[src/rtl/pwm_capture.sv]
// PWM period / high-time meter: synchronizes a possibly asynchronous PWM bit,
// counts cycles between rising edges and flags a stuck input on timeout.
module pwm_capture #(
  parameter int CNT_WIDTH   = 16,
  parameter int SYNC_STAGES = 2,
  parameter int TIMEOUT     = (2 ** CNT_WIDTH) - 1
) (
  input  logic                 clk,
  input  logic                 rst_n,
  input  logic                 en,
  input  logic                 pwm_in,
  output logic [CNT_WIDTH-1:0] meas_period,
  output logic [CNT_WIDTH-1:0] meas_high,
  output logic                 meas_valid,
  output logic                 stuck,
  output logic                 stuck_level
);

  typedef enum logic [1:0] {
    ST_IDLE,
    ST_HIGH,
    ST_LOW,
    ST_STUCK
  } state_t;

  localparam logic [CNT_WIDTH-1:0] LP_TIMEOUT = CNT_WIDTH'(TIMEOUT);
  localparam logic [CNT_WIDTH-1:0] LP_ONE     = CNT_WIDTH'(1);

  state_t                 r_state;
  logic [SYNC_STAGES-1:0] r_sync;
  logic                   r_s_d;
  logic [CNT_WIDTH-1:0]   r_pc;
  logic [CNT_WIDTH-1:0]   r_hc;

  logic w_s;
  logic w_rise;
  logic w_fall;
  logic w_timeout;

  assign w_s       = r_sync[SYNC_STAGES-1];
  assign w_rise    = w_s & ~r_s_d;
  assign w_fall    = ~w_s & r_s_d;
  assign w_timeout = (r_pc == LP_TIMEOUT) & ~w_rise;

  // The synchronizer and edge history run regardless of en, so a level that is
  // already high when measurement is enabled is not mistaken for an edge.
  always_ff @(posedge clk or negedge rst_n) begin
    if (!rst_n) begin
      r_sync <= '0;
      r_s_d  <= 1'b0;
    end else begin
      for (int i = SYNC_STAGES - 1; i > 0; i--) begin
        r_sync[i] <= r_sync[i-1];
      end
      r_sync[0] <= pwm_in;
      r_s_d     <= w_s;
    end
  end

  always_ff @(posedge clk or negedge rst_n) begin
    if (!rst_n) begin
      r_state     <= ST_IDLE;
      r_pc        <= '0;
      r_hc        <= '0;
      meas_period <= '0;
      meas_high   <= '0;
      meas_valid  <= 1'b0;
      stuck       <= 1'b0;
      stuck_level <= 1'b0;
    end else begin
      // NOTE: non-blocking default; a later assignment in this block overrides it,
      // which turns meas_valid into a one-cycle strobe without extra logic.
      meas_valid <= 1'b0;
      if (!en) begin
        r_state <= ST_IDLE;
        r_pc    <= '0;
        r_hc    <= '0;
        stuck   <= 1'b0;
      end else begin
        case (r_state)
          ST_IDLE: begin
            // The first partial period is discarded: start counting, report nothing.
            if (w_rise) begin
              r_pc    <= LP_ONE;
              r_hc    <= LP_ONE;
              r_state <= ST_HIGH;
            end
          end
          ST_HIGH: begin
            if (w_timeout) begin
              stuck       <= 1'b1;
              stuck_level <= w_s;
              r_state     <= ST_STUCK;
            end else if (w_fall) begin
              r_pc    <= r_pc + LP_ONE;
              r_state <= ST_LOW;
            end else if (w_s) begin
              r_pc <= r_pc + LP_ONE;
              r_hc <= r_hc + LP_ONE;
            end
          end
          ST_LOW: begin
            if (w_rise) begin
              meas_period <= r_pc;
              meas_high   <= r_hc;
              meas_valid  <= 1'b1;
              r_pc        <= LP_ONE;
              r_hc        <= LP_ONE;
              r_state     <= ST_HIGH;
            end else if (w_timeout) begin
              stuck       <= 1'b1;
              stuck_level <= w_s;
              r_state     <= ST_STUCK;
            end else begin
              r_pc <= r_pc + LP_ONE;
            end
          end
          ST_STUCK: begin
            if (w_rise) begin
              stuck   <= 1'b0;
              r_pc    <= LP_ONE;
              r_hc    <= LP_ONE;
              r_state <= ST_HIGH;
            end
          end
          default: r_state <= ST_IDLE;
        endcase
      end
    end
  end

endmodule

[config.mk]
export PLATFORM = asap7
export DESIGN_NAME = pwm_capture
export DESIGN_NICKNAME = d
export VERILOG_FILES = /design/src/rtl/pwm_capture.sv
export SDC_FILE = /design/constraint.sdc
export NUM_CORES = 1
export LEC_CHECK = 0
export BUFFER_PORTS_ARGS = -buffer_cell BUFx2_ASAP7_75t_R
export CAP_MARGIN = 30
export CORE_MARGIN = 1.5
export CORE_UTILIZATION = 60
export CORNER = BC
export DETAILED_ROUTE_END_ITERATION = 12
export GPL_TIMING_DRIVEN = 0
export MAX_ROUTING_LAYER = M5
export PLACE_DENSITY = 0.82
export SETUP_SLACK_MARGIN = 2.0
export SYNTH_ARGS = -nofsm -noshare
export SYNTH_HDL_FRONTEND = slang
export SYNTH_SLANG_ARGS = --single-unit
[constraint.sdc]
# times in ps, capacitances in fF
create_clock -name clk -period 605 [get_ports clk]
set_clock_uncertainty 15 [all_clocks]
set_input_delay 30.25 -clock clk [delete_from_list [all_inputs] [get_ports clk]]
set_output_delay 30.25 -clock clk [all_outputs]
set_load 10 [all_outputs]
[asap7_excerpts/config.mk]
# Excerpt of asap7/config.mk
# A value set with ?= is a default, which the design's own settings replace.
export DONT_USE_CELLS          = *x1p*_ASAP7* *xp*_ASAP7*
export DONT_USE_CELLS          += SDF* ICG*
export PLACE_DENSITY ?= 0.60
export MIN_ROUTING_LAYER       ?= M2
export MIN_CLK_ROUTING_LAYER   ?= M4
export MAX_ROUTING_LAYER       ?= M7
[asap7_excerpts/tech.lef]
# Excerpt of asap7/lef/asap7_tech_1x_201209.lef
LAYER M1
  TYPE ROUTING ;
  DIRECTION VERTICAL ;
  PITCH 0.036 ;
  WIDTH 0.018 ;
END M1
LAYER M2
  TYPE ROUTING ;
  DIRECTION HORIZONTAL ;
  WIDTH 0.018 ;
  PITCH 0.045 0.036 ;
END M2
LAYER M3
  TYPE ROUTING ;
  DIRECTION VERTICAL ;
  PITCH 0.036 ;
  WIDTH 0.018 ;
END M3
LAYER M4
  TYPE ROUTING ;
  DIRECTION HORIZONTAL ;
  PITCH 0.048 ;
  WIDTH 0.024 ;
END M4
LAYER M5
  TYPE ROUTING ;
  DIRECTION VERTICAL ;
  PITCH 0.048 ;
  WIDTH 0.024 ;
END M5
LAYER M6
  TYPE ROUTING ;
  DIRECTION HORIZONTAL ;
  PITCH 0.064 ;
  WIDTH 0.032 ;
END M6
LAYER M7
  TYPE ROUTING ;
  DIRECTION VERTICAL ;
  PITCH 0.064 ;
  WIDTH 0.032 ;
  TYPE ROUTING ;
  DIRECTION VERTICAL ;
END M7
# Excerpt of asap7/lef/asap7sc7p5t_28_R_1x_220121a.lef
SITE asap7sc7p5t
  CLASS CORE ;
  SIZE 0.054 BY 0.270 ;
END asap7sc7p5t
[asap7_excerpts/setRC.tcl]
# Excerpt of asap7/setRC.tcl
# Resistance in kohm and capacitance in fF, per um of wire. Final timing uses extracted values instead.
set_layer_rc -layer M2 -resistance 4.62311E-02 -capacitance 1.84542E-01
set_layer_rc -layer M3 -resistance 3.63251E-02 -capacitance 1.53955E-01
set_layer_rc -layer M4 -resistance 2.03083E-02 -capacitance 1.89434E-01
set_layer_rc -layer M5 -resistance 1.93005E-02 -capacitance 1.71593E-01
set_layer_rc -layer M6 -resistance 1.18619E-02 -capacitance 1.76146E-01
set_layer_rc -layer M7 -resistance 1.25311E-02 -capacitance 1.47030E-01
set_wire_rc -signal -resistance 3.23151E-02 -capacitance 1.73323E-01
set_wire_rc -clock -resistance 5.13971E-02 -capacitance 1.44549E-01
[asap7_excerpts/cells.lib]
/* Excerpt of the cell library that the flow read, with its values unchanged. Cells: for some kinds
   of gate, the type with the most total area after synthesis of run 1. It also covers part of the
   worst setup path after layout of run 1. Some of that path's arcs have their delay table, in full.
   Where several tables fit an arc's edges, the slowest sets its delay; tables that set no delay on
   this path are left out. The other tables are samples, cut to their first index points. All files
   have the units and conditions of the first. Everything else is left out. */
/* asap7/lib/NLDM/asap7sc7p5t_AO_RVT_FF_nldm_211120.lib.gz */
library (asap7sc7p5t_AO_RVT_FF_nldm_211120) {
  delay_model : table_lookup;
  capacitive_load_unit (1,ff);
  leakage_power_unit : "1pW";
  time_unit : "1ps";
  voltage_unit : "1V";
  input_threshold_pct_fall : 50;
  input_threshold_pct_rise : 50;
  nom_temperature : 0;
  nom_voltage : 0.77;
  output_threshold_pct_fall : 50;
  output_threshold_pct_rise : 50;
  slew_lower_threshold_pct_fall : 10;
  slew_lower_threshold_pct_rise : 10;
  slew_upper_threshold_pct_fall : 90;
  slew_upper_threshold_pct_rise : 90;
  operating_conditions (PVT_0P77V_0C) {
    process : 1;
    temperature : 0;
    voltage : 0.77;
  }
  lu_table_template (delay_template_7x7_x1) {
    variable_1 : input_net_transition;
    variable_2 : total_output_net_capacitance;
  }
  cell (AO21x1_ASAP7_75t_R) {
    area : 0.08748;
    leakage_power () {
      value : 82.0151;
    }
    pin (Y) {
      direction : output;
      function : "(A1 * A2) + (B)";
      max_capacitance : 46.08;
      timing () {
        related_pin : "B";
        timing_sense : positive_unate;
        timing_type : combinational;
        when : "(!A1 * A2)";
        cell_rise (delay_template_7x7_x1) {
          index_1 ("5, 10, 20, 40, 80, 160, 320");
          index_2 ("0.72, 1.44, 2.88, 5.76, 11.52, 23.04, 46.08");
          values ( \
            "10.343, 12.4777, 16.3956, 24.0208, 39.1377, 69.298, 129.574", \
            "11.8318, 13.9384, 17.8686, 25.4949, 40.6422, 70.8095, 131.094", \
            "13.9533, 16.1035, 20.0729, 27.7224, 42.8609, 73.0289, 133.312", \
            "16.7949, 18.9545, 22.9151, 30.5959, 45.7958, 75.9679, 136.258", \
            "20.3276, 22.5761, 26.5879, 34.2678, 49.4493, 79.7124, 140.036", \
            "24.4726, 26.9243, 31.0385, 38.7229, 53.9251, 84.197, 144.622", \
            "28.6874, 31.5124, 35.9731, 43.7917, 58.9716, 89.3005, 149.705" \
          );
        }
      }
    }
    pin (A1) {
      direction : input;
      capacitance : 0.620008;
      rise_capacitance : 0.620008;
      fall_capacitance : 0.611597;
    }
    pin (A2) {
      direction : input;
      capacitance : 0.634173;
      rise_capacitance : 0.634173;
      fall_capacitance : 0.634001;
    }
    pin (B) {
      direction : input;
      capacitance : 0.634463;
      rise_capacitance : 0.626818;
      fall_capacitance : 0.634463;
    }
  }
}
/* asap7/lib/NLDM/asap7sc7p5t_INVBUF_RVT_FF_nldm_220122.lib.gz */
library (asap7sc7p5t_INVBUF_RVT_FF_nldm_211120) {
  cell (INVx1_ASAP7_75t_R) {
    area : 0.04374;
    leakage_power () {
      value : 32.6162;
    }
    pin (Y) {
      direction : output;
      function : "!A";
      max_capacitance : 46.08;
    }
    pin (A) {
      direction : input;
      capacitance : 0.683716;
      rise_capacitance : 0.683678;
      fall_capacitance : 0.683716;
    }
  }
}
/* asap7/lib/NLDM/asap7sc7p5t_OA_RVT_FF_nldm_211120.lib.gz */
library (asap7sc7p5t_OA_RVT_FF_nldm_211120) {
  cell (OA21x2_ASAP7_75t_R) {
    area : 0.10206;
    leakage_power () {
      value : 118.393;
    }
    pin (Y) {
      direction : output;
      function : "(A1 * B) + (A2 * B)";
      max_capacitance : 92.16;
    }
    pin (A1) {
      direction : input;
      capacitance : 0.618357;
      rise_capacitance : 0.61012;
      fall_capacitance : 0.618357;
    }
    pin (A2) {
      direction : input;
      capacitance : 0.64849;
      rise_capacitance : 0.64849;
      fall_capacitance : 0.648421;
    }
    pin (B) {
      direction : input;
      capacitance : 0.636321;
      rise_capacitance : 0.636321;
      fall_capacitance : 0.629252;
    }
  }
}
/* asap7/lib/NLDM/asap7sc7p5t_SIMPLE_RVT_FF_nldm_211120.lib.gz */
library (asap7sc7p5t_SIMPLE_RVT_FF_nldm_250407) {
  lu_table_template (delay_template_7x7) {
    variable_1 : input_net_transition;
    variable_2 : total_output_net_capacitance;
  }
  cell (NAND2x1_ASAP7_75t_R) {
    area : 0.08748;
    cell_leakage_power : 73.0228;
    leakage_power () {
      value : 73.0228;
    }
    pin (Y) {
      direction : output;
      function : "(!A) + (!B)";
      max_capacitance : 46.08;
    }
    pin (A) {
      direction : input;
      capacitance : 1.07898;
      rise_capacitance : 1.07898;
      fall_capacitance : 1.04531;
    }
    pin (B) {
      direction : input;
      capacitance : 1.08055;
      rise_capacitance : 1.07894;
      fall_capacitance : 1.08055;
    }
  }
  cell (NOR2x2_ASAP7_75t_R) {
    area : 0.1458;
    pin (Y) {
      direction : output;
      function : "(!A * !B)";
      max_capacitance : 92.16;
      timing () {
        related_pin : "B";
        timing_sense : negative_unate;
        timing_type : combinational;
        cell_rise (delay_template_7x7) {
          index_1 ("5, 10, 20, 40, 80, 160, 320");
          index_2 ("1.44, 2.88, 5.76, 11.52, 23.04, 46.08, 92.16");
          values ( \
            "6.09016, 8.06951, 11.8775, 19.3542, 34.1921, 63.8194, 123.039", \
            "7.48035, 9.57951, 13.4041, 20.9057, 35.7729, 65.4195, 124.63", \
            "9.25752, 12.0381, 16.54, 24.08, 38.9748, 68.6449, 127.871", \
            "11.6423, 15.2468, 21.14, 30.3126, 45.4381, 75.0007, 134.34", \
            "14.76, 19.5049, 27.2185, 39.2934, 57.8292, 88.1072, 147.358", \
            "18.9692, 25.131, 35.1373, 51.0353, 75.4672, 112.901, 173.518", \
            "24.5708, 32.5985, 45.5831, 66.4232, 98.5469, 147.987, 223.113" \
          );
        }
      }
    }
    pin (A) {
      direction : input;
      capacitance : 2.10831;
      rise_capacitance : 2.03878;
      fall_capacitance : 2.10831;
    }
    pin (B) {
      direction : input;
      capacitance : 2.22658;
      rise_capacitance : 2.22658;
      fall_capacitance : 2.22236;
    }
  }
}
/* asap7/lib/NLDM/asap7sc7p5t_SEQ_RVT_FF_nldm_220123.lib */
library (asap7sc7p5t_SEQ_RVT_FF_nldm_220123) {
  power_lut_template (passive_power_template_7x1) {
    variable_1 : input_transition_time;
  }
  cell (DFFASRHQNx1_ASAP7_75t_R) {
    area : 0.37908;
    leakage_power () {
      value : 190.671;
    }
    pin (QN) {
      direction : output;
      function : "IQN";
      max_capacitance : 46.08;
    }
    pin (CLK) {
      direction : input;
      capacitance : 0.503152;
      rise_capacitance : 0.503152;
      fall_capacitance : 0.502958;
      internal_power () {
        when : "(!D * !RESETN * !SETN * !QN)";
        rise_power (passive_power_template_7x1) {
          index_1 ("5, 10, 20");
          values ( \
            "0.3345, 0.32966, 0.324972" \
          );
        }
      }
    }
    pin (D) {
      direction : input;
      capacitance : 0.623429;
      rise_capacitance : 0.623429;
      fall_capacitance : 0.620511;
    }
    pin (RESETN) {
      direction : input;
      capacitance : 0.802909;
      rise_capacitance : 0.802909;
      fall_capacitance : 0.800303;
    }
    pin (SETN) {
      direction : input;
      capacitance : 1.16446;
      rise_capacitance : 1.16211;
      fall_capacitance : 1.16446;
    }
    ff (IQN,IQNN) {
      clear : "!SETN";
      clocked_on : "CLK";
      next_state : "!D";
      preset : "!RESETN";
    }
  }
}
* Cells and area after synthesis of run 1, for the excerpt's cell types
** Cells by type
- DFFASRHQNx1 :: number 72, total area 27.294 µm²
- OA21x2 :: number 57, total area 5.817 µm²
- NAND2x1 :: number 42, total area 3.674 µm²
- AO21x1 :: number 28, total area 2.449 µm²
- INVx1 :: number 55, total area 2.406 µm²
- NOR2x2 :: number 1, total area 0.146 µm²
- other types (24) :: number 132, total area 13.778 µm²
- total :: number 387, total area 55.564 µm²

* Cell delays on the worst setup path of the routed design of run 1
With extracted wires. A load is pins plus wire; the timer also models wire resistance, so a delay can differ from the table's value at that load.
** Start of the path
- Path type :: reg2reg
- Launch clock arrival :: 44.9 ps
** Arc by arc
- DFFASRHQNx1 :: arc CLK to QN, edges rise to fall, input wire delay 0.0 ps, slew at the input 25.5 ps, load capacitance 1.39 fF, arc delay 45.6 ps, output arrival 90.5 ps
- BUFx6f :: arc A to Y, edges fall to fall, input wire delay 0.1 ps, slew at the input 18.7 ps, load capacitance 9.31 fF, arc delay 19.1 ps, output arrival 109.7 ps
- OR5x1 :: arc E to Y, edges fall to fall, input wire delay 0.7 ps, slew at the input 12.3 ps, load capacitance 0.94 fF, arc delay 33.6 ps, output arrival 144.1 ps
- BUFx3 :: arc A to Y, edges fall to fall, input wire delay 0.1 ps, slew at the input 12.9 ps, load capacitance 5.96 fF, arc delay 18.6 ps, output arrival 162.8 ps
- OR4x1 :: arc A to Y, edges fall to fall, input wire delay 1.2 ps, slew at the input 14.4 ps, load capacitance 1.38 fF, arc delay 26.5 ps, output arrival 190.5 ps
- BUFx6f :: arc A to Y, edges fall to fall, input wire delay 0.1 ps, slew at the input 13.5 ps, load capacitance 8.75 fF, arc delay 16.9 ps, output arrival 207.5 ps
- NOR2x2 :: arc B to Y, edges fall to rise, input wire delay 1.0 ps, slew at the input 12.3 ps, load capacitance 4.59 fF, arc delay 12.3 ps, output arrival 220.9 ps
- OA21x2 :: arc A1 to Y, edges rise to rise, input wire delay 0.5 ps, slew at the input 19.4 ps, load capacitance 1.36 fF, arc delay 19.7 ps, output arrival 241.1 ps
- BUFx6f :: arc A to Y, edges rise to rise, input wire delay 0.1 ps, slew at the input 8.6 ps, load capacitance 8.89 fF, arc delay 15.3 ps, output arrival 256.5 ps
- BUFx12f :: arc A to Y, edges rise to rise, input wire delay 0.6 ps, slew at the input 12.9 ps, load capacitance 9.78 fF, arc delay 14.8 ps, output arrival 271.9 ps
- AO21x1 :: arc B to Y, edges rise to rise, input wire delay 1.1 ps, slew at the input 10.6 ps, load capacitance 1.06 fF, arc delay 12.9 ps, output arrival 285.9 ps
- OA21x2 :: arc A2 to Y, edges rise to rise, input wire delay 0.1 ps, slew at the input 10.0 ps, load capacitance 0.92 fF, arc delay 15.7 ps, output arrival 301.7 ps
** At the end point
- Arrival time :: 301.8 ps
- Data required time :: 623.4 ps
- Slack :: 321.6 ps

==> flow_metrics.py, run 1 <==
metrics = {
    "route": {
        "post-route-drc-count": 0,
        "firstDrtPassIters": 4,
        "viasPerCell": 6.594,
        "drtIter0Drc": 142,
        "vias": 3910,
        "routed_wl_um": 993,
        "drt-wirelength-per-cell_um": 1.675,
        "drtAntennaViolNets": 0,
    },
    "critical_path": {
        "end_kind": "flop",
        "cp.arrival_ps": 302,
        "r2r-end": "r_hc[13]",
        "critical_path_class": "reg -> reg",
        "crit_buf_inv": 5,
        "reg2reg_from": "r_pc[0]",
        "cp_top_family": "buffers and inverters",
        "crit_fanout": 10,
        "cpPeakStageDelay_ps": 46,
        "start_kind": "flop",
        "worstPathCellList": "BUFx6f, OR5x1, BUFx3, OR4x1, BUFx6f, NOR2x2, OA21x2, BUFx6f, BUFx12f, AO21x1, OA21x2",
        "ff2ff_setup_slack_ps": 322,
        "required_ps": 623,
        "path_common_cell": "BUFx6f",
        "reg2regPathDepth": 11,
        "critical_path.slowest_cell": "DFFASRHQNx1",
    },
    "placed_design": {
        "hpwl_um": 718.2,
        "portBuffers": 38,
        "gp_congestion": 0.5664,
        "dp.cells": 567,
    },
    "worst_hold_path": {
        "holdCritStartpoint": "en",
        "worstHoldEndpoint": "r_state[0]",
        "hold_class": "in -> reg",
        "hold_depth": 4,
    },
    "cts": {
        "clkTransAtPathRegs_ps": 27,
        "clock-sinks": 72,
        "cts_tree": "done",
        "cts-htree-levels": 3,
        "cts.path.max_buffers": 2,
        "cts_setup_buffers": 0,
        "hold_buffers": 10,
        "cts.repair.resized": 0,
        "cts_root_buf": "BUFx2",
        "cts_made_buffers": 9,
        "clk_latency_ps": 47,
    },
    "cells_and_area": {
        "stdcell_count": 593,
        "drive_above_1_share_pct": 31.74,
        "num_antenna_cells": 0,
        "areaGrowthSynthToFinish_pct": 18.29,
        "nNetsFinal": 522,
        "fillerInstances": 477,
        "fin_util_pct": 72.77,
    },
    "logic_synthesis": {
        "ys_top_cells_by_count": "DFFASRHQNx1, OA21x2, INVx1, NAND2x1, AO21x1",
        "synth_warnings": 1,
        "synthTopCellsByArea": "DFFASRHQNx1, OA21x2, NAND2x1, AO21x1, INVx1",
        "synth-compound-area-share_pct": 24.35,
        "synthXorXnorAreaFrac_pct": 0,
        "ys_seq_area_share_pct": 49.12,
        "async_reset_ff_share_pct": 100.0,
        "synth_seq_cells": 72,
        "netlist.area_leader.share_pct": 49.12,
        "synthFlopType": "DFFASRHQNx1",
        "syn_area_um2": 55.56,
        "synth_cell_types": 30,
        "synth.avg_cell_area_um2": 0.1436,
        "yosys.area_share.simple_pct": 18.03,
        "yosysTopAreaCell": "DFFASRHQNx1",
        "post_synth_fa_ha_maj_area_fraction_pct": 0,
        "yosysMostFrequentCell": "DFFASRHQNx1",
        "synth_comb_area_leader": "compound AO/OA/AOI/OAI gates",
        "syn_inst": 387,
    },
    "grt": {
        "gr-total-overflow": 0,
        "grt_pass1_vias": 3618,
        "grt_use_total_pct": 10.20,
        "grt_pass1_wl_mm": 1.680,
        "grt_max_degree": 45,
    },
    "floorplan": {
        "die_area_um2": 159.3,
        "placement_rows": 35,
        "coreArea_um2": 90.32,
        "chipWidth_um": 12.62,
        "die_y_um": 12.62,
        "ios": 39,
        "start_util_pct": 61.52,
    },
    "sta": {
        "rsz0062_at_grt": "false",
        "hold_viol_final": 0,
        "setup_violations": 0,
        "max_freq_mhz": 3529,
        "final.period_utilization_pct": 46.84,
        "relSlewSlack_pct": 68.04,
        "tightest_slew_ps": 102.3,
        "final.setup.tns_ps": 0,
        "drv_slew": 0,
        "hold-worst-slack_ps": 7.751,
        "fin_crit_ps": 283.4,
    },
    "flow_run": {
        "cap_viol_max_count": 0,
    },
    "power": {
        "power_w": 0.0003427,
        "power_density_nw_per_um2": 5215,
        "p_leak_nw": 32.49,
        "peakVddDrop_uv": 1686,
    },
    "status": {
        "status": "finished, final reports clean",
    },
}
## sequential cells by signal, summed over array words and instances, names as in the netlist
name / flops
meas_high: 16
meas_period: 16
r_hc: 16
r_pc: 16
r_state: 2
r_sync: 2
meas_valid: 1
r_s_d: 1
stuck: 1
stuck_level: 1
## layout make-up
cell class              count  area [µm²]  share of cell area [%]
well taps                  70       2.041                   3.106
tie cells                  72       3.149                   4.791
clock inverters             5      0.3937                  0.5989
multi-input cells         234       23.55                   35.83
plain buffers              25       2.274                   3.461
repair buffers             49       3.820                   5.812
flip-flops and latches     72       27.29                   41.53
clock buffers              11      0.8019                   1.220
inverters                  55       2.406                   3.660
## worst max-delay path by stage
stage / slack, ps / from / to / depth (start not counted)
4_1_cts: 324 / r_pc[0] / r_hc[13] / 11
5_1_grt: 317 / r_pc[0] / r_hc[13] / 11
3_5_place_dp: 329 / r_pc[0] / r_hc[14] / 11
2_1_floorplan: 343 / r_pc[0] / r_hc[10] / 11
3_3_place_gp: 332 / r_pc[0] / r_hc[10] / 11
6_report: 322 / r_pc[0] / r_hc[13] / 11
## kinds of logic after synthesis
group                  count (synthesis)
other                                  1
flip-flops                            72
AO/OA/AOI/OAI                        127
buffers and inverters                 80
AND/OR/NAND/NOR                      107
## worst min-delay path: cells and delay by family
kind                   cells  cell delay (ps)
AO/OA/AOI/OAI              1                9
buffers and inverters      3               43
## cells in the final DEF, fill, tap and decap left out, types with 2 or more instances in the layout
cell         synthesis  layout
NOR2x1               5       5
OR5x1                5       5
OA21x2              57      57
AOI211x1             3       3
BUFx6f               3       3
BUFx3                3       3
AND3x1               7       7
AND5x1               2       2
INVx1               55      55
OR2x2                8       8
AOI21x1              9       9
INVx3                0       4
BUFx2               18      77
OR3x1               15      15
NAND2x1             42      42
OAI22x1              5       5
OAI21x1             18      18
AND4x1               2       2
AND2x2               3       3
DFFASRHQNx1         72      72
AO21x1              28      28
OA211x2              5       5
OR4x1               14      14
TIEHIx1              1      72
## report_power, final
part           internal, W  switching, W  leakage, nW
Combinational    0.0000365     0.0000728         24.3
Clock            0.0000291     0.0000665        0.756
Sequential        0.000131    0.00000719         7.46
Total             0.000196      0.000147         32.5
## stage by stage
step | setup WS [ps] | area [µm²]
2_1_floorplan | 343.5 | 58.67
3_3_place_gp | 332.0 | 63.48
3_5_place_dp | 329.2 | 63.80
4_1_cts | 324.4 | 65.73
5_1_grt | 317.2 | 65.73
6_report | 321.6 | 65.73
## metal layers
layer	global-route usage (%)	wire [µm]	part of all wire (%)	up-vias
M7	-	0	0	-
M6	-	0	0	0
M5	2.198	26	2.6	0
M4	1.793	87	8.8	33
M3	15.64	496	50	237
M2	18.61	382	38	2146
M1	-	-	-	1494
(Power assumes the default switching activity.)
==> inputs of run 2 (changes only) <==
==> constraint.sdc (replaced) <==
# times in ps, capacitances in fF
create_clock -name clk -period 275 [get_ports clk]
set_clock_uncertainty 15 [all_clocks]
set_input_delay 13.75 -clock clk [delete_from_list [all_inputs] [get_ports clk]]
set_output_delay 13.75 -clock clk [all_outputs]
set_load 10 [all_outputs]
==> flow_metrics.py, run 2 (same netlist as run 1, synthesis figures left out) <==
metrics = {
    "status": {
        "status": "finished, final reports clean",
    },
    "floorplan": {
        "placement_rows": 35,
        "die_y_um": 12.62,
        "die_area_um2": 159.3,
        "ios": 39,
        "start_util_pct": 61.52,
        "coreArea_um2": 90.32,
        "chipWidth_um": 12.62,
    },
    "critical_path": {
        "cp_top_family": "buffers and inverters",
        "path_common_cell": "BUFx6f",
        "start_kind": "flop",
        "crit_buf_inv": 5,
        "cpPeakStageDelay_ps": 46,
        "required_ps": 294,
        "crit_fanout": 10,
        "critical_path_class": "reg -> reg",
        "worstPathCellList": "BUFx6f, OR5x1, BUFx3, OR4x1, BUFx6f, NOR2x2, OA21x2, BUFx6f, BUFx12f, AO21x1, OA21x2",
        "critical_path.slowest_cell": "DFFASRHQNx1",
        "cp.arrival_ps": 286,
        "end_kind": "flop",
    },
    "worst_hold_path": {
        "hold_class": "in -> reg",
    },
    "sta": {
        "tightest_slew_ps": 95.59,
        "hold_viol_final": 0,
        "rsz0062_at_grt": "false",
        "setup_violations": 0,
        "max_freq_mhz": 3745,
        "fin_crit_ps": 267.0,
        "drv_slew": 0,
        "final.period_utilization_pct": 97.09,
        "relSlewSlack_pct": 70.13,
    },
    "cts": {
        "clk_latency_ps": 47,
        "cts.path.max_buffers": 2,
        "cts-htree-levels": 3,
        "clock-sinks": 72,
        "cts_made_buffers": 9,
        "cts_root_buf": "BUFx2",
        "clkTransAtPathRegs_ps": 27,
        "cts_tree": "done",
    },
    "cells_and_area": {
        "areaGrowthSynthToFinish_pct": 19.84,
        "fin_area_um2": 66.59,
        "multiInputGateArea_um2": 23.55,
        "seq_area_um2": 27.29,
        "drive_above_1_share_pct": 33.02,
        "num_antenna_cells": 0,
        "stdcell_count": 603,
        "most-common-layout-cells": "BUFx2, DFFASRHQNx1, TIEHIx1",
        "nNetsFinal": 532,
        "fillerInstances": 472,
        "final_common_cell": "BUFx2",
    },
    "route": {
        "drt-wirelength-per-cell_um": 1.675,
        "viasPerCell": 6.643,
        "firstDrtPassIters": 4,
        "drtAntennaViolNets": 0,
        "post-route-drc-count": 0,
        "drtIter0Drc": 153,
        "vias": 4006,
        "routed_wl_mm": 1.010,
    },
    "placed_design": {
        "gp_congestion": 0.5664,
        "dp.cells": 567,
        "hpwl_um": 718.2,
        "portBuffers": 38,
        "place_area_um2": 63.80,
    },
    "power": {
        "peakVddDrop_uv": 3663,
        "p_leak_nw": 33.71,
        "power_w": 0.0007547,
        "power_density_nw_per_um2": 11330,
    },
    "flow_run": {
        "cap_viol_max_count": 0,
    },
    "grt": {
        "grt_use_total_pct": 10.29,
        "grt_max_degree": 45,
        "grt_pass1_wl_mm": 1.692,
        "gr-total-overflow": 0,
        "grt_pass1_vias": 3624,
    },
}
[run 2: repair_timing]
action | 4_1_cts | 5_1_grt
hold buffers | 13 | 0
endpoints found under the setup margin | 8 | 11
resized for setup | 0 | 2
setup buffers | 3 | 4
hold endpoints to repair | 35 | 0
[run 2: worst paths after layout]
check | startpoint | to | slack (ps) | depth (start not counted)
setup / recovery | r_pc[0] | r_hc[13] | 8 | 11
hold / removal | en | r_state[0] | 4 | 5
setup reg to reg | r_pc[0] | r_hc[13] | 8 | 11
hold reg to reg | r_sync[0] | r_sync[1] | 16 | 1
max in group asynchronous | rst_n | r_hc[2] | 211 | 5
min in group asynchronous | rst_n | meas_period[11] | 4 | 6
[run 2: cell type report]
cell class,instances,share of cell area [%]
multi-input cells,234,35.36
repair buffers,59,6.985
clock buffers,11,1.204
tie cells,72,4.730
plain buffers,25,3.460
flip-flops and latches,72,40.99
clock inverters,5,0.5912
inverters,55,3.613
well taps,70,3.065
[run 2: stage by stage]
step	hold WS [ps]	TNS [ps]	util, %	setup slack, ps
2_1_floorplan	-18.15	0	-	13.46
3_3_place_gp	-0.1620	0	70.28	2.000
3_5_place_dp	0.003525	-1.700	70.64	-0.7564
4_1_cts	2.268	0	73.30	5.107
5_1_grt	3.636	0	73.72	3.569
6_report	3.699	0	73.72	8.009
[run 2: where the power goes]
part           internal [W]  switching (W)
Sequential         0.000287      0.0000158
Clock             0.0000639       0.000145
Combinational     0.0000817       0.000161
Total              0.000433       0.000322
[run 2: metal layers]
layer / up-vias / wire length [µm] / global-route usage, %
M1: 1514 / - / -
M2: 2197 / 387 / 18.96
M3: 259 / 503 / 15.60
M4: 36 / 93 / 1.719
M5: 0 / 26 / 2.324
M6: 0 / 0 / -
M7: - / 0 / -
[run 2: tightest hold or removal path: stages]
cell	delay, ps
BUFx2	10
BUFx2	17
BUFx2	17
INVx1	13
AOI211x1	9
==> inputs of run 3 (changes only) <==
--- a/config.mk
+++ b/config.mk
@@ -5,6 +5,7 @@
 export SDC_FILE = /design/constraint.sdc
 export NUM_CORES = 1
 export LEC_CHECK = 0
+export ABC_CLOCK_PERIOD_IN_PS = 275
 export BUFFER_PORTS_ARGS = -buffer_cell BUFx2_ASAP7_75t_R
 export CAP_MARGIN = 30
 export CORE_MARGIN = 1.5
@@ -14,7 +15,9 @@
 export GPL_TIMING_DRIVEN = 0
 export MAX_ROUTING_LAYER = M5
 export PLACE_DENSITY = 0.82
+export RECOVER_POWER = 50
 export SETUP_SLACK_MARGIN = 2.0
 export SYNTH_ARGS = -nofsm -noshare
 export SYNTH_HDL_FRONTEND = slang
 export SYNTH_SLANG_ARGS = --single-unit
+export TNS_END_PERCENT = 10
==> flow_metrics.py, run 3 (same netlist as run 1, synthesis figures left out) <==
metrics = {
    "critical_path": {
        "required_ps": 294,
        "r2r-end": "r_hc[13]",
        "start_kind": "flop",
        "reg2reg_from": "r_pc[0]",
        "end_kind": "flop",
        "crit_fanout": 10,
        "cp.arrival_ps": 285,
        "endpoint": "r_hc[13]",
        "critical_path.startpoint": "r_pc[0]",
        "ff2ff_setup_slack_ps": 8,
        "reg2regPathDepth": 11,
        "critical_path_class": "reg -> reg",
    },
    "grt": {
        "grt_max_degree": 45,
        "gr-total-overflow": 0,
        "grt_pass1_wl_mm": 1.692,
        "grt_use_total_pct": 10.29,
        "grt_pass1_vias": 3624,
    },
    "status": {
        "status": "finished, final reports clean",
    },
    "route": {
        "viasPerCell": 6.647,
        "post-route-drc-count": 0,
        "firstDrtPassIters": 4,
        "dr_wl_m4_um": 93,
        "drtAntennaViolNets": 0,
        "m2_length_um": 387,
        "drtIter0Drc": 153,
        "vias": 4008,
        "routed_wl_mm": 1.011,
        "wl_m3_um": 503,
        "drt-wirelength-per-cell_um": 1.677,
    },
    "sta": {
        "max_freq_mhz": 3745,
        "fin_crit_ps": 267.0,
        "setup_violations": 0,
        "hold_viol_final": 0,
        "rsz0062_at_grt": "false",
        "drv_slew": 0,
        "worst_slack_ps": 8.012,
        "hold-worst-slack_ps": 3.699,
        "tightest_slew_ps": 143.3,
        "final.period_utilization_pct": 97.09,
        "final.setup.tns_ps": 0,
        "relSlewSlack_pct": 55.23,
    },
    "cells_and_area": {
        "stdcell_count": 603,
        "drive_above_1_share_pct": 33.02,
        "areaGrowthSynthToFinish_pct": 19.39,
        "most-common-layout-cells": "BUFx2, DFFASRHQNx1, TIEHIx1",
        "final_common_cell": "BUFx2",
        "fillerInstances": 475,
        "fin_area_um2": 66.34,
        "num_antenna_cells": 0,
        "nNetsFinal": 532,
    },
    "floorplan": {
        "placement_rows": 35,
        "die_area_um2": 159.3,
        "ios": 39,
        "die_y_um": 12.62,
        "chipWidth_um": 12.62,
        "start_util_pct": 61.52,
        "coreArea_um2": 90.32,
    },
    "placed_design": {
        "portBuffers": 38,
        "gp_congestion": 0.5664,
        "dp.cells": 567,
        "hpwl_um": 718.2,
        "place_ws_ps": -0.7564,
        "place_area_um2": 63.80,
    },
    "cts": {
        "cts.path.max_buffers": 2,
        "clock-sinks": 72,
        "cts_root_buf": "BUFx2",
        "cts_tree": "done",
        "clkTransAtPathRegs_ps": 27,
        "clk_latency_ps": 47,
        "cts_made_buffers": 9,
        "cts-htree-levels": 3,
    },
    "power": {
        "peakVddDrop_uv": 3662,
        "power_density_nw_per_um2": 11350,
        "p_leak_nw": 33.43,
    },
    "worst_hold_path": {
        "hold_class": "in -> reg",
    },
    "flow_run": {
        "cap_viol_max_count": 0,
    },
}
[run 3: changes by cell type in the layout (fill, tap and decap cells not counted)]
| cell | before | now |
|---|---|---|
| BUFx16f | 1 | 0 |
| BUFx2 | 78 | 79 |
[run 3: how the worst min path moves through the flow]
stage | endpoint | slack [ps] | from | depth (start not counted)
final | r_state[0] | 4 | en | 5
after global routing | r_state[0] | 4 | en | 5
after CTS | r_state[0] | 2 | en | 5
after detailed placement | r_sync[0] | 0.004 | pwm_in | 1
after global placement | r_sync[0] | -0.2 | pwm_in | 1
after floorplan | meas_high[0] | -18 | rst_n | 0
[run 3: power breakdown]
part,leakage [nW],switching (W),internal [W]
combinational,25.2,0.000160,0.0000803
clock,0.756,0.000145,0.0000639
sequential,7.46,0.0000158,0.000287
total,33.4,0.000322,0.000431
[run 3: what timing repair did]
action | CTS | global route
endpoints found under the setup margin | 8 | 11
endpoints found under the hold margin | 35 | 0
setup buffers | 3 | 4
hold buffers | 13 | 0
resized for setup | 0 | 2
[run 3: final cells by class]
class | instances | area (µm²) | share of cell area, %
Buffer | 25 | 2.304 | 3.473
Tie cell | 72 | 3.149 | 4.747
Timing Repair Buffer | 59 | 4.403 | 6.637
Inverter | 55 | 2.406 | 3.626
Sequential cell | 72 | 27.29 | 41.14
Multi-Input combinational cell | 234 | 23.55 | 35.49
Clock inverter | 5 | 0.3937 | 0.5934
Clock buffer | 11 | 0.8019 | 1.209
Tap cell | 70 | 2.041 | 3.077
[run 3: critical path: stages (launching register included)]
cell         delay [ps]
DFFASRHQNx1          46
BUFx6f               15
OR5x1                32
BUFx3                15
OR4x1                25
BUFx6f               15
NOR2x2               11
OA21x2               19
BUFx6f               15
BUFx12f              15
AO21x1               13
OA21x2               16
[run 3: per-stage QoR]
stage	total power, W	util, %
after floorplan	0.0005006	-
after global placement	0.0005449	70.28
after detailed placement	0.0005493	70.64
after CTS	0.0007556	73.30
after global routing	0.0007785	73.45
final	0.0007531	73.45
[run 3: routing by layer]
layer	up-vias	share of wire, %	GRT usage (%)
M1	1514	-	-
M5	0	2.6	2.324
M3	260	50	15.60
M4	36	9.2	1.719
M2	2198	38	18.96
M6	0	0	-
M7	-	0	-
